[config.mk]
export PLATFORM = ihp-sg13g2
export DESIGN_NAME = state_control_param
export DESIGN_NICKNAME = d
export VERILOG_FILES = /design/src/rtl/state_control_param.sv
export SDC_FILE = /design/constraint.sdc
export NUM_CORES = 1
export LEC_CHECK = 0
export BUFFER_PORTS_ARGS = -buffer_cell sg13g2_buf_2
export CORE_ASPECT_RATIO = 1.4
export CORE_UTILIZATION = 50
export CTS_CLUSTER_DIAMETER = 30
export DETAILED_ROUTE_END_ITERATION = 7
export PLACE_DENSITY = 0.89
export SLEW_MARGIN = 20
export SYNTH_ARGS = -nofsm -noshare
export SYNTH_HDL_FRONTEND = slang
export SYNTH_SLANG_ARGS = --single-unit
[constraint.sdc]
create_clock -name clk -period 1.1 [get_ports clk]
set_input_delay 0.055 -clock clk [delete_from_list [all_inputs] [get_ports clk]]
set_output_delay 0.055 -clock clk [all_outputs]
set_load 0.1 [all_outputs]
[src/rtl/state_control_param.sv]
// Top-level iteration sequencer: parameter fetch, C/read/D fetch, optional Occ
// fetch, execute and write-back, with stall hold, abort, DONE exit and iteration count.
module state_control_param #(
  parameter int OCC_CYCLES = 2,
  parameter int EX_CYCLES  = 1,
  parameter int WB_CYCLES  = 1,
  parameter int CNT_W      = 8,
  parameter int ITER_W     = 16
) (
  input  logic              clk,
  input  logic              rst,
  input  logic              is_start,
  input  logic              is_find,
  input  logic              is_get_data_in_Occ,
  input  logic              mem_ready,
  input  logic              is_finish,
  input  logic              abort,
  input  logic              clear,
  output logic [2:0]        state,
  output logic [CNT_W-1:0]  phase_cnt,
  output logic [ITER_W-1:0] iter_cnt,
  output logic              done,
  output logic              busy
);

  typedef enum logic [2:0] {
    IDLE       = 3'd0,
    GET_PARAM  = 3'd1,
    GET_DATA_1 = 3'd2,
    GET_DATA_2 = 3'd3,
    GET_DATA_3 = 3'd4,
    EX         = 3'd5,
    WRITE_BACK = 3'd6,
    DONE       = 3'd7
  } state_t;

  // GET_DATA_2 carries OCC_CYCLES-1 of the Occ cycles; GET_DATA_3 carries the last one.
  localparam logic [CNT_W-1:0] OCC_LAST = CNT_W'(OCC_CYCLES - 2);
  localparam logic [CNT_W-1:0] EX_LAST  = CNT_W'(EX_CYCLES - 1);
  localparam logic [CNT_W-1:0] WB_LAST  = CNT_W'(WB_CYCLES - 1);

  state_t              state_q, state_d;
  logic [CNT_W-1:0]    phase_q, phase_d;
  logic [ITER_W-1:0]   iter_q;
  logic                iter_inc;
  logic                done_q, busy_q;

  always_ff @(posedge clk or posedge rst) begin
    if (rst) begin
      state_q <= IDLE;
      phase_q <= '0;
      iter_q  <= '0;
      done_q  <= 1'b0;
      busy_q  <= 1'b0;
    end else begin
      state_q <= state_d;
      phase_q <= phase_d;
      done_q  <= (state_d == DONE);
      busy_q  <= (state_d != IDLE) && (state_d != DONE);
      if (iter_inc && (iter_q != '1)) iter_q <= iter_q + ITER_W'(1);
    end
  end

  always_comb begin
    state_d  = state_q;
    phase_d  = '0;
    iter_inc = 1'b0;
    if (abort) begin
      state_d = IDLE;
    end else if (is_finish && (state_q != DONE)) begin
      state_d = DONE;
    end else begin
      case (state_q)
        IDLE:       if (is_start) state_d = GET_PARAM;
        GET_PARAM:  if (is_find) state_d = GET_DATA_1;
        GET_DATA_1: begin
          if (mem_ready) state_d = is_get_data_in_Occ ? GET_DATA_2 : EX;
          else           phase_d = phase_q;
        end
        GET_DATA_2: begin
          // Stalled cycles neither count nor advance.
          if (!mem_ready)              phase_d = phase_q;
          else if (phase_q == OCC_LAST) state_d = GET_DATA_3;
          else                          phase_d = phase_q + CNT_W'(1);
        end
        GET_DATA_3: begin
          if (mem_ready) state_d = EX;
          else           phase_d = phase_q;
        end
        EX: begin
          if (phase_q == EX_LAST) state_d = WRITE_BACK;
          else                    phase_d = phase_q + CNT_W'(1);
        end
        WRITE_BACK: begin
          if (phase_q == WB_LAST) begin
            state_d  = GET_PARAM;
            iter_inc = 1'b1;
          end else begin
            phase_d = phase_q + CNT_W'(1);
          end
        end
        DONE:       if (clear) state_d = IDLE;
        default:    state_d = IDLE;
      endcase
    end
  end

  assign state     = state_q;
  assign phase_cnt = phase_q;
  assign iter_cnt  = iter_q;
  assign done      = done_q;
  assign busy      = busy_q;

endmodule

==> run summary, run 1 <==
Yosys
* 177 — number of instances in the synthesized netlist
* 29 — distinct cell type count after synthesis
* 29 — flip-flop and latch count after synthesis
* sg13g2_dfrbpq_1 — main flop type after synthesis
* 16.82 um^2 — post-synthesis area per instance
* 0.4772 — sequential share of the synthesized area
* 1 — synth warn
* 186 — net count after synthesis
* 0.002977 mm^2 — synthesized cell area

Timing
* 7.321 ps — clock skew
* 1257 ps — final critical path time including I/O delays and setup
* 0.9040 — tightest slew margin relative to the limit
* 99.62 ps — Worst Hold Slack
* 1.143 — Tcrit/Tclk final
* 240.8 ps — Worst Max-Slew Pin Slew
* 0 — number of hold violations in the final report
* 22 — final setup vio count
* -157.0 ps — fin worst setup slack
* -1989 ps — summed negative setup slack over all endpoints
* true — unrepaired setup endpoints after global routing
* 0 — pins over their fanout limit
* 0 — max-slew violation count
* 795.6 MHz — maximum operating frequency

Power
* 2.646 mW — Total Power Consumption
* 6.992 mV — worst supply voltage drop on vdd
* 120.3 nW — static power due to leakage
* 625.2 mW/mm^2 — PD cells

Critical path
* 230 ps — Slowest Stage Delay on Critical Path
* sg13g2_nor4_2 — cell with the biggest individual delay on the critical path
* 1 — Buffers & Inverters on Critical Path
* simple AND/OR/NAND/NOR gates — cell type group with the largest total delay on the critical path
* iter_cnt[2] — Reg-to-Reg Start
* flip-flop — critical path startpoint category
* 1190 ps — Worst EP required
* 6 — number of cells traversed by the worst register-to-register path
* 1350 ps — arrival time of data at the critical path endpoint
* flip-flop — CP endpoint kind
* -160 ps — Reg2Reg Setup Slack
* sg13g2_nand4_1 — cell with the most instances on the worst path
* iter_cnt[11] — destination of the worst register-to-register timing path
* reg2reg — Worst Path Class, Setup
* 5 — top fanout value on the critical path
* and4_1, nand4_1, buf_2, nor4_2, nand4_1, xnor2_1 — cells along the critical path

Final layout
* 0.3993 — fraction of final layout cells sized beyond drive strength 1
* 0 — final antenna diode count
* 244 — fillers
* 0.001588 mm^2 — multi-input logic area
* 303 — NumNets Final
* 42.17% — area added between synthesis and finish
* 0.001466 mm^2 — Storage cell area
* 298 — number of standard cells in the layout, taps in and fillers out
* 0.004233 mm^2 — post-route design area

Clocking
* 0 — hold bufs inserted after CTS
* 210 ps — latest clock arrival within the worst-skew pair
* 2 — Bufs on Longest Clock Path
* done — CTS tree
* 3 — maximum level of the CTS H-tree
* sg13g2_buf_4 — CTS root buffer
* 29 — Clock Sinks
* 40 ps — Clk pin slew, worst setup/hold paths
* 9 — number of CTS-inserted buffers

Placed design
* 0.4819 — routability-driven placement congestion ratio
* 37 — number of port buffers
* 260 — Placed Cells incl. Taps
* 0.003761 mm^2 — Post-Place Cell Area
* 5005 um — Post-DP HPWL

Route
* 7106 um — Total Wirelength
* 0 — count of antenna-violating nets left after detailed routing
* 149 — Iter 0 DRT Violations
* 0 — DRC viols
* 23.85 um — final routed wire length divided by cell count
* 6.023 — ratio of routed vias to standard cells
* 4 — count of TritonRoute iterations in the first routing pass
* 1795 — vias after detailed routing

Floorplanning
* 0.01266 mm^2 — overall die area
* 0 — tap cells
* 0.5285 — starting density of the core
* 38 — IO Count
* 0.005634 mm^2 — placeable core area
* 100.2 um — Chip Width
* 23 — number of rows created at floorplan
* 126.3 um — die height

Global routing
* 0 — number of antenna violations at the first check in global routing
* 9 — maximum number of pins on one net before global-route repair
* 0 — sum of overflow across all layers after global routing
* 0.07746 — GRT Total Usage
* 1602 — vias in the first global route
* 10560 um — wire length of the first global-routing pass

Flow run
* 0 — maximum capacitance violations

Status
* complete, but fails checks — result of the run
* negative setup slack — violated checks

Min path
* in2async — Tightest Hold Check Type

==> power breakdown <==
group	internal (mW)	switching, mW	total [mW]
Combinational	0.174	0.348	0.522
Clock	0.337	0.262	0.599
Sequential	1.50	0.0278	1.53
Total	2.01	0.638	2.65
==> repair_timing <==
item	CTS	global route
endpoints found under the setup margin	20	27
setup buffers	13	12
pin swaps	12	13
gates resized for setup	12	17
==> worst reg2reg max path, stage by stage (launching register included) <==
cell and delay, ps:
sg13g2_dfrbpq_2 190, sg13g2_and4_1 180, sg13g2_nand4_1 110, sg13g2_buf_2 110, sg13g2_nor4_2 230, sg13g2_nand4_1 180
sg13g2_xnor2_1 130
==> metrics by stage <==
stage,worst slack (ps),util
final,-157.0,0.7514
after global routing,-243.3,0.7514
after CTS,-106.1,0.7256
after detailed placement,-118.6,0.6676
after global placement,-20.74,0.6676
after floorplan,-233.3,-
==> state kept, by name, summed over array words and instances (netlist names) <==
register and flops:
iter_cnt 16, done 1, busy 1, state 3, phase_cnt 8
==> cells by family (layout without fill, tap and decap cells) <==
family	count (synthesis)	in the layout	share of synthesized area
and+or+nand+nor	89	89	0.2962
AOI/OAI and AO/OA	30	30	0.1084
DFF	29	29	0.4772
xor gates and xnor gates	15	15	0.07313
buffers and inverters	11	132	0.02681
muxes	3	3	0.01828
==> synthesized netlist by cell type (all sizes together) (4+ instances only) <==
master,n,share of area
a21o,6,0.026
nor4,7,0.037
nor2b,7,0.021
nand3b,4,0.017
a22oi,4,0.015
nand2,10,0.024
a21oi,6,0.018
nor2,9,0.022
and2,6,0.018
inv,4,0.0073
nand4,9,0.033
o21ai,10,0.030
buf,7,0.020
dfrbpq,29,0.48
nand3,11,0.034
nand2b,11,0.034
xnor2,12,0.059
nor3,8,0.027
a221oi,4,0.020
==> worst max-delay path by stage <==
stage / slack, ps / cells after the start / to / startpoint
after floorplan: -230 / 5 / iter_cnt[11] / phase_cnt[2]
after global placement: -20 / 6 / iter_cnt[11] / phase_cnt[6]
after detailed placement: -120 / 6 / iter_cnt[12] / phase_cnt[6]
after CTS: -110 / 6 / iter_cnt[11] / iter_cnt[0]
after global routing: -240 / 6 / iter_cnt[11] / phase_cnt[0]
final: -160 / 6 / iter_cnt[11] / iter_cnt[2]
==> area by class of cell <==
class | count | share of cell area
repair buffers | 113 | 0.2336
inverters | 4 | 0.005144
clock buffers | 12 | 0.03601
multi-input cells | 137 | 0.3751
clock inverters | 3 | 0.003858
flip-flops and latches | 29 | 0.3463
==> cells in the final DEF (no fill, tap or decap), drive strengths merged <==
cell type,synthesis,layout
buf,7,125
dfrbpq,29,29
xnor2,12,12
nand3,11,11
nand2b,11,11
o21ai,10,10
nand2,10,10
nand4,9,9
nor2,9,9
nor3,8,8
inv,4,7
nor4,7,7
nor2b,7,7
a21o,6,6
and2,6,6
a21oi,6,6
a22oi,4,4
nand3b,4,4
a221oi,4,4
xor2,3,3
mux2,3,3
and4,3,3
or2,2,2
or3,1,1
and3,1,1
==> layer usage <==
metal / wire [um] / global-route usage
Metal5: 0 / 0
Metal2: 4147 / 0.2357
Metal3: 2370 / 0.08933
Metal4: 589 / 0
(Power assumes the default switching activity.)
==> inputs of run 2 (changes only) <==
Settings changed: CELL_PAD_IN_SITES_DETAIL_PLACEMENT from default to 0, CELL_PAD_IN_SITES_GLOBAL_PLACEMENT from default to 1, CORE_UTILIZATION 50 to 39, MAX_ROUTING_LAYER from default to Metal4, PLACE_DENSITY 0.89 to 0.88, SKIP_CTS_REPAIR_TIMING from default to 1.
==> run summary, run 2 (synthesis results as in run 1) <==
Status
* complete, but fails checks — result of the run, unchanged
* negative setup slack — violated checks, unchanged

Floorplanning
* 108.8 um — Chip Width, was 100.2 um
* 26 — number of rows created at floorplan, was 23
* 0.007218 mm^2 — placeable core area, was 0.005634 mm^2
* 0.4125 — starting density of the core, was 0.5285
* 38 — IO Count, unchanged
* 0 — tap cells, unchanged
* 138.4 um — die height, was 126.3 um
* 0.01506 mm^2 — overall die area, was 0.01266 mm^2

Global routing
* 9 — maximum number of pins on one net before global-route repair, unchanged
* 0 — number of antenna violations at the first check in global routing, unchanged
* 1606 — vias in the first global route, was 1602
* 0 — sum of overflow across all layers after global routing, unchanged
* 0.08202 — GRT Total Usage, was 0.07746
* 9871 um — wire length of the first global-routing pass, was 10560 um

Timing
* 6.724 ps — clock skew, was 7.321 ps
* 229.3 ps — Worst Max-Slew Pin Slew, was 240.8 ps
* 1.076 — Tcrit/Tclk final, was 1.143
* 845.0 MHz — maximum operating frequency, was 795.6 MHz
* 129.4 ps — Worst Hold Slack, was 99.62 ps
* 15 — final setup vio count, was 22
* 0.9086 — tightest slew margin relative to the limit, was 0.9040
* true — unrepaired setup endpoints after global routing, unchanged
* 1183 ps — final critical path time including I/O delays and setup, was 1257 ps
* 0 — pins over their fanout limit, unchanged
* -673.7 ps — summed negative setup slack over all endpoints, was -1989 ps
* -83.45 ps — fin worst setup slack, was -157.0 ps
* 0 — number of hold violations in the final report, unchanged
* 0 — max-slew violation count, unchanged

Clocking
* done — CTS tree, unchanged
* 9 — number of CTS-inserted buffers, unchanged
* sg13g2_buf_4 — CTS root buffer, unchanged
* 29 — Clock Sinks, unchanged
* 2 — Bufs on Longest Clock Path, unchanged
* 3 — maximum level of the CTS H-tree, unchanged
* 210 ps — latest clock arrival within the worst-skew pair, about the same
* 40 ps — Clk pin slew, worst setup/hold paths, about the same

Min path
* clear — Hold Startpoint
* in2reg — Tightest Hold Check Type, was in2async

Final layout
* sg13g2_buf_1 — most common cell after layout, fill and taps aside, unchanged
* 0 — final antenna diode count, unchanged
* 16 — max FFs per register, unchanged
* 0.004209 mm^2 — post-route design area, was 0.004233 mm^2
* sg13g2_buf_1, sg13g2_buf_2, sg13g2_dfrbpq_2 — most frequent cells in the layout, unchanged
* 41.38% — area added between synthesis and finish, was 42.17%
* 296 — NumNets Final, was 303
* 398 — fillers, was 244
* 0.3759 — fraction of final layout cells sized beyond drive strength 1, was 0.3993

Critical path
* flip-flop — critical path startpoint category, unchanged
* simple AND/OR/NAND/NOR gates — cell type group with the largest total delay on the critical path, unchanged
* reg2reg — Worst Path Class, Setup, unchanged
* and4_1, nand4_1, buf_2, nor4_2, nand4_1, xnor2_1 — cells along the critical path, unchanged
* sg13g2_nand4_1 — cell with the most instances on the worst path, unchanged
* 1280 ps — arrival time of data at the critical path endpoint, was 1350 ps
* 230 ps — Slowest Stage Delay on Critical Path, about the same
* flip-flop — CP endpoint kind, unchanged
* 5 — top fanout value on the critical path, unchanged
* iter_cnt[3] — Reg-to-Reg Start, was iter_cnt[2]
* 1 — Buffers & Inverters on Critical Path, unchanged
* iter_cnt[3] — critical path launch point, was iter_cnt[2]
* sg13g2_nor4_2 — cell with the biggest individual delay on the critical path, unchanged
* 1190 ps — Worst EP required, about the same

Placed design
* 0.003759 mm^2 — Post-Place Cell Area, was 0.003761 mm^2
* 4877 um — Post-DP HPWL, was 5005 um
* 37 — number of port buffers, unchanged
* 0.6011 — routability-driven placement congestion ratio, was 0.4819

Route
* 0 — count of antenna-violating nets left after detailed routing, unchanged
* 5.634 — ratio of routed vias to standard cells, was 6.023
* 21.69 um — final routed wire length divided by cell count, was 23.85 um
* 6291 um — Total Wirelength, was 7106 um
* 1634 — vias after detailed routing, was 1795
* 0 — DRC viols, unchanged
* 4 — count of TritonRoute iterations in the first routing pass, unchanged
* 125 — Iter 0 DRT Violations, was 149

Power
* 215.8 nW — static power due to leakage, was 120.3 nW
* 5.856 mV — worst supply voltage drop on vdd, was 6.992 mV
* 2.622 mW — Total Power Consumption, was 2.646 mW
* 623.0 mW/mm^2 — PD cells, was 625.2 mW/mm^2

Flow run
* 0 — maximum capacitance violations, unchanged

run 2: final timing paths:
kind | to | cells past startpoint | slack (ps)
setup / recovery | iter_cnt[11] | 6 | -80
hold / removal | busy | 4 | 130
setup reg to reg | iter_cnt[11] | 6 | -80
hold reg to reg | iter_cnt[11] | 1 | 290
max in group asynchronous | done | 3 | 670
min in group asynchronous | phase_cnt[1] | 2 | 180
run 2: through the flow:
step | cells | setup slack (ps) | utilization
2_1_floorplan | 177 | -233.3 | -
3_3_place_gp | 260 | -53.04 | 0.5209
3_5_place_dp | 260 | -97.23 | 0.5209
4_1_cts | 274 | -116.5 | 0.5432
5_1_grt | 290 | -168.8 | 0.5832
6_report | 290 | -83.45 | 0.5832
run 2: layer usage:
layer / share of wire / global-route usage / up-vias / routed length, um
Metal3: 0.38 / 0.08055 / 38 / 2380
Metal2: 0.58 / 0.1660 / 713 / 3649
Metal5: 0 / - / - / 0
Metal4: 0.041 / 0 / 0 / 261
Metal1: - / - / 883 / -
run 2: cell type report:
type	count	area, um^2	share of cell area
Clock buffer	11	145.2	0.03448
Sequential cell	29	1466	0.3483
Multi-Input combinational cell	137	1568	0.3724
Clock inverter	3	16.33	0.003879
Inverter	4	21.77	0.005172
Timing Repair Buffer	106	992.5	0.2358
run 2: report_power, final:
part           total (mW)  internal (mW)  switching, mW
Clock               0.575          0.327          0.249
Combinational       0.523          0.181          0.343
Sequential           1.52           1.50         0.0257
Total                2.62           2.01          0.617
run 2: worst min-delay path: stages:
cell             delay [ps]
sg13g2_buf_2             60
sg13g2_nand4_1           60
sg13g2_buf_1             70
sg13g2_a221oi_1          60
==> inputs of run 3 (changes only) <==
Settings changed: SKIP_CTS_REPAIR_TIMING 1 to default.
==> run summary, run 3 (synthesis results as in run 1) <==
Timing
* 848.0 MHz — maximum operating frequency, was 845.0 MHz
* true — unrepaired setup endpoints after global routing, unchanged
* 6.601 ps — clock skew, was 6.724 ps
* 1179 ps — final critical path time including I/O delays and setup, was 1183 ps
* 0.9084 — tightest slew margin relative to the limit, was 0.9086
* 0 — max-slew violation count, unchanged
* 0 — number of hold violations in the final report, unchanged
* 14 — final setup vio count, was 15
* 130.3 ps — Worst Hold Slack, was 129.4 ps
* -79.22 ps — fin worst setup slack, was -83.45 ps
* 229.6 ps — Worst Max-Slew Pin Slew, was 229.3 ps
* 1.072 — Tcrit/Tclk final, was 1.076
* 0 — pins over their fanout limit, unchanged

Critical path
* 4 — top fanout value on the critical path, was 5
* 1190 ps — Worst EP required, about the same
* 1260 ps — arrival time of data at the critical path endpoint, was 1280 ps
* reg2reg — Worst Path Class, Setup, unchanged
* flip-flop — CP endpoint kind, unchanged
* flip-flop — critical path startpoint category, unchanged

Flow run
* 0 — maximum capacitance violations, unchanged

Power
* 2.003 mW — internal portion of total power, was 2.005 mW
* 0.220 — part of the power in the clock network, was 0.219
* 5.666 mV — worst supply voltage drop on vdd, was 5.856 mV
* 0.581 — Reg power frac, about the same
* 0.199 — combinational cell fraction of total power, was 0.200
* 629.5 mW/mm^2 — PD cells, was 623.0 mW/mm^2
* 618.5 uW — Net Switching, was 616.8 uW
* 217.8 nW — static power due to leakage, was 215.8 nW
* 0.2360 — Switching Fraction, was 0.2352

Route
* 4 — count of TritonRoute iterations in the first routing pass, unchanged
* 5.766 — ratio of routed vias to standard cells, was 5.634
* 0 — count of antenna-violating nets left after detailed routing, unchanged
* 221 um — total Metal4 wirelength after detailed routing, was 261 um
* 6372 um — Total Wirelength, was 6291 um
* 1672 — vias after detailed routing, was 1634
* Metal4 — highest metal layer with signal wires, unchanged
* 133 — Iter 0 DRT Violations, was 125
* 3743 um — Metal2 WL, was 3649 um
* 21.97 um — final routed wire length divided by cell count, was 21.69 um
* 2406 um — total Metal3 wirelength after detailed routing, was 2380 um
* 0 — DRC viols, unchanged

Status
* complete, but fails checks — result of the run, unchanged
* negative setup slack — violated checks, unchanged

Placed design
* 4877 um — Post-DP HPWL, unchanged
* 37 — number of port buffers, unchanged
* 0.003759 mm^2 — Post-Place Cell Area, unchanged
* 0.6011 — routability-driven placement congestion ratio, unchanged

Final layout
* 0.5769 — final design utilization, was 0.5832
* sg13g2_buf_1 — most common cell after layout, fill and taps aside, unchanged
* sg13g2_buf_1, sg13g2_buf_2, sg13g2_dfrbpq_2 — most frequent cells in the layout, unchanged
* 16 — max FFs per register, unchanged
* 296 — NumNets Final, unchanged
* 39.85% — area added between synthesis and finish, was 41.38%
* 0.001466 mm^2 — Storage cell area, unchanged
* 0 — final antenna diode count, unchanged
* 402 — fillers, was 398
* 0.3552 — fraction of final layout cells sized beyond drive strength 1, was 0.3759
* 0.004164 mm^2 — post-route design area, was 0.004209 mm^2
* 0.001531 mm^2 — multi-input logic area, was 0.001568 mm^2

Floorplanning
* 0.4125 — starting density of the core, unchanged
* 0 — tap cells, unchanged
* 138.4 um — die height, unchanged
* 0.007218 mm^2 — placeable core area, unchanged
* 0.01506 mm^2 — overall die area, unchanged
* 38 — IO Count, unchanged
* 108.8 um — Chip Width, unchanged
* 26 — number of rows created at floorplan, unchanged

Clocking
* 2 — Bufs on Longest Clock Path, unchanged
* done — CTS tree, unchanged
* 29 — Clock Sinks, unchanged
* 3 — maximum level of the CTS H-tree, unchanged
* 40 ps — Clk pin slew, worst setup/hold paths, about the same
* sg13g2_buf_4 — CTS root buffer, unchanged
* 220 ps — latest clock arrival within the worst-skew pair, was 210 ps
* 9 — number of CTS-inserted buffers, unchanged

Global routing
* 10130 um — wire length of the first global-routing pass, was 9871 um
* 0.08411 — GRT Total Usage, was 0.08202
* 1641 — vias in the first global route, was 1606
* 9 — maximum number of pins on one net before global-route repair, unchanged
* 0 — sum of overflow across all layers after global routing, unchanged
* 0 — number of antenna violations at the first check in global routing, unchanged

Min path
* in2reg — Tightest Hold Check Type, unchanged

[run 3: power by group through the flow]
stage | Clock, mW | Sequential, mW | Combinational (mW)
3_5_place_dp | 0 | 1.54 | 0.489
2_1_floorplan | 0 | 1.72 | 0.180
6_report | 0.577 | 1.52 | 0.521
4_1_cts | 0.589 | 1.53 | 0.498
3_3_place_gp | 0 | 1.54 | 0.483
5_1_grt | 0.647 | 1.53 | 0.555
[run 3: layout make-up]
class                      instances  area share
sequential                        29      0.3521
inverter                           4    0.005229
clock inverter                     3    0.003922
timing repair buffer             106      0.2362
clock buffer                      11     0.03486
multi-input combinational        137      0.3678
[run 3: metal layers]
layer / track usage / up-vias
Metal2: 0.1724 / 744
Metal3: 0.08102 / 42
Metal5: - / -
Metal4: 0 / 0
Metal1: - / 886
[run 3: critical path, stage by stage, from the launching register on]
cell,delay [ps]
sg13g2_dfrbpq_2,190
sg13g2_nor4_2,170
sg13g2_nand3_1,120
sg13g2_buf_4,110
sg13g2_buf_1,70
sg13g2_o21ai_1,110
sg13g2_and4_1,190
sg13g2_a221oi_1,90
[run 3: worst paths after layout]
check                             start      endpoint  slack, ps  depth (start not counted)
min reg2reg                iter_cnt[11]  iter_cnt[11]        290                          1
max                        phase_cnt[7]          busy        -80                          7
min                               clear          busy        130                          4
min in group asynchronous           rst  phase_cnt[1]        180                          2
max in group asynchronous           rst          done        680                          3
max reg2reg                phase_cnt[7]          busy        -80                          7
[run 3: timing repair]
item / CTS / global route
setup endpoints to repair: 17 / 29
hold buffers: 3 / 0
hold endpoints to repair: 2 / 0
cloned: 0 / 0
gates resized for setup: 8 / 8
pin swaps: 8 / 13
setup buffers: 3 / 10
[run 3: stage by stage]
step,total power [mW],setup WS (ps),cells,TNS [ps]
after floorplan,1.897,-233.3,177,-3403
after global placement,2.021,-53.04,260,-211.8
after detailed placement,2.029,-97.23,260,-733.3
after CTS,2.613,-88.85,280,-708.4
after global routing,2.728,-169.7,290,-2568
final,2.621,-79.22,290,-565.6
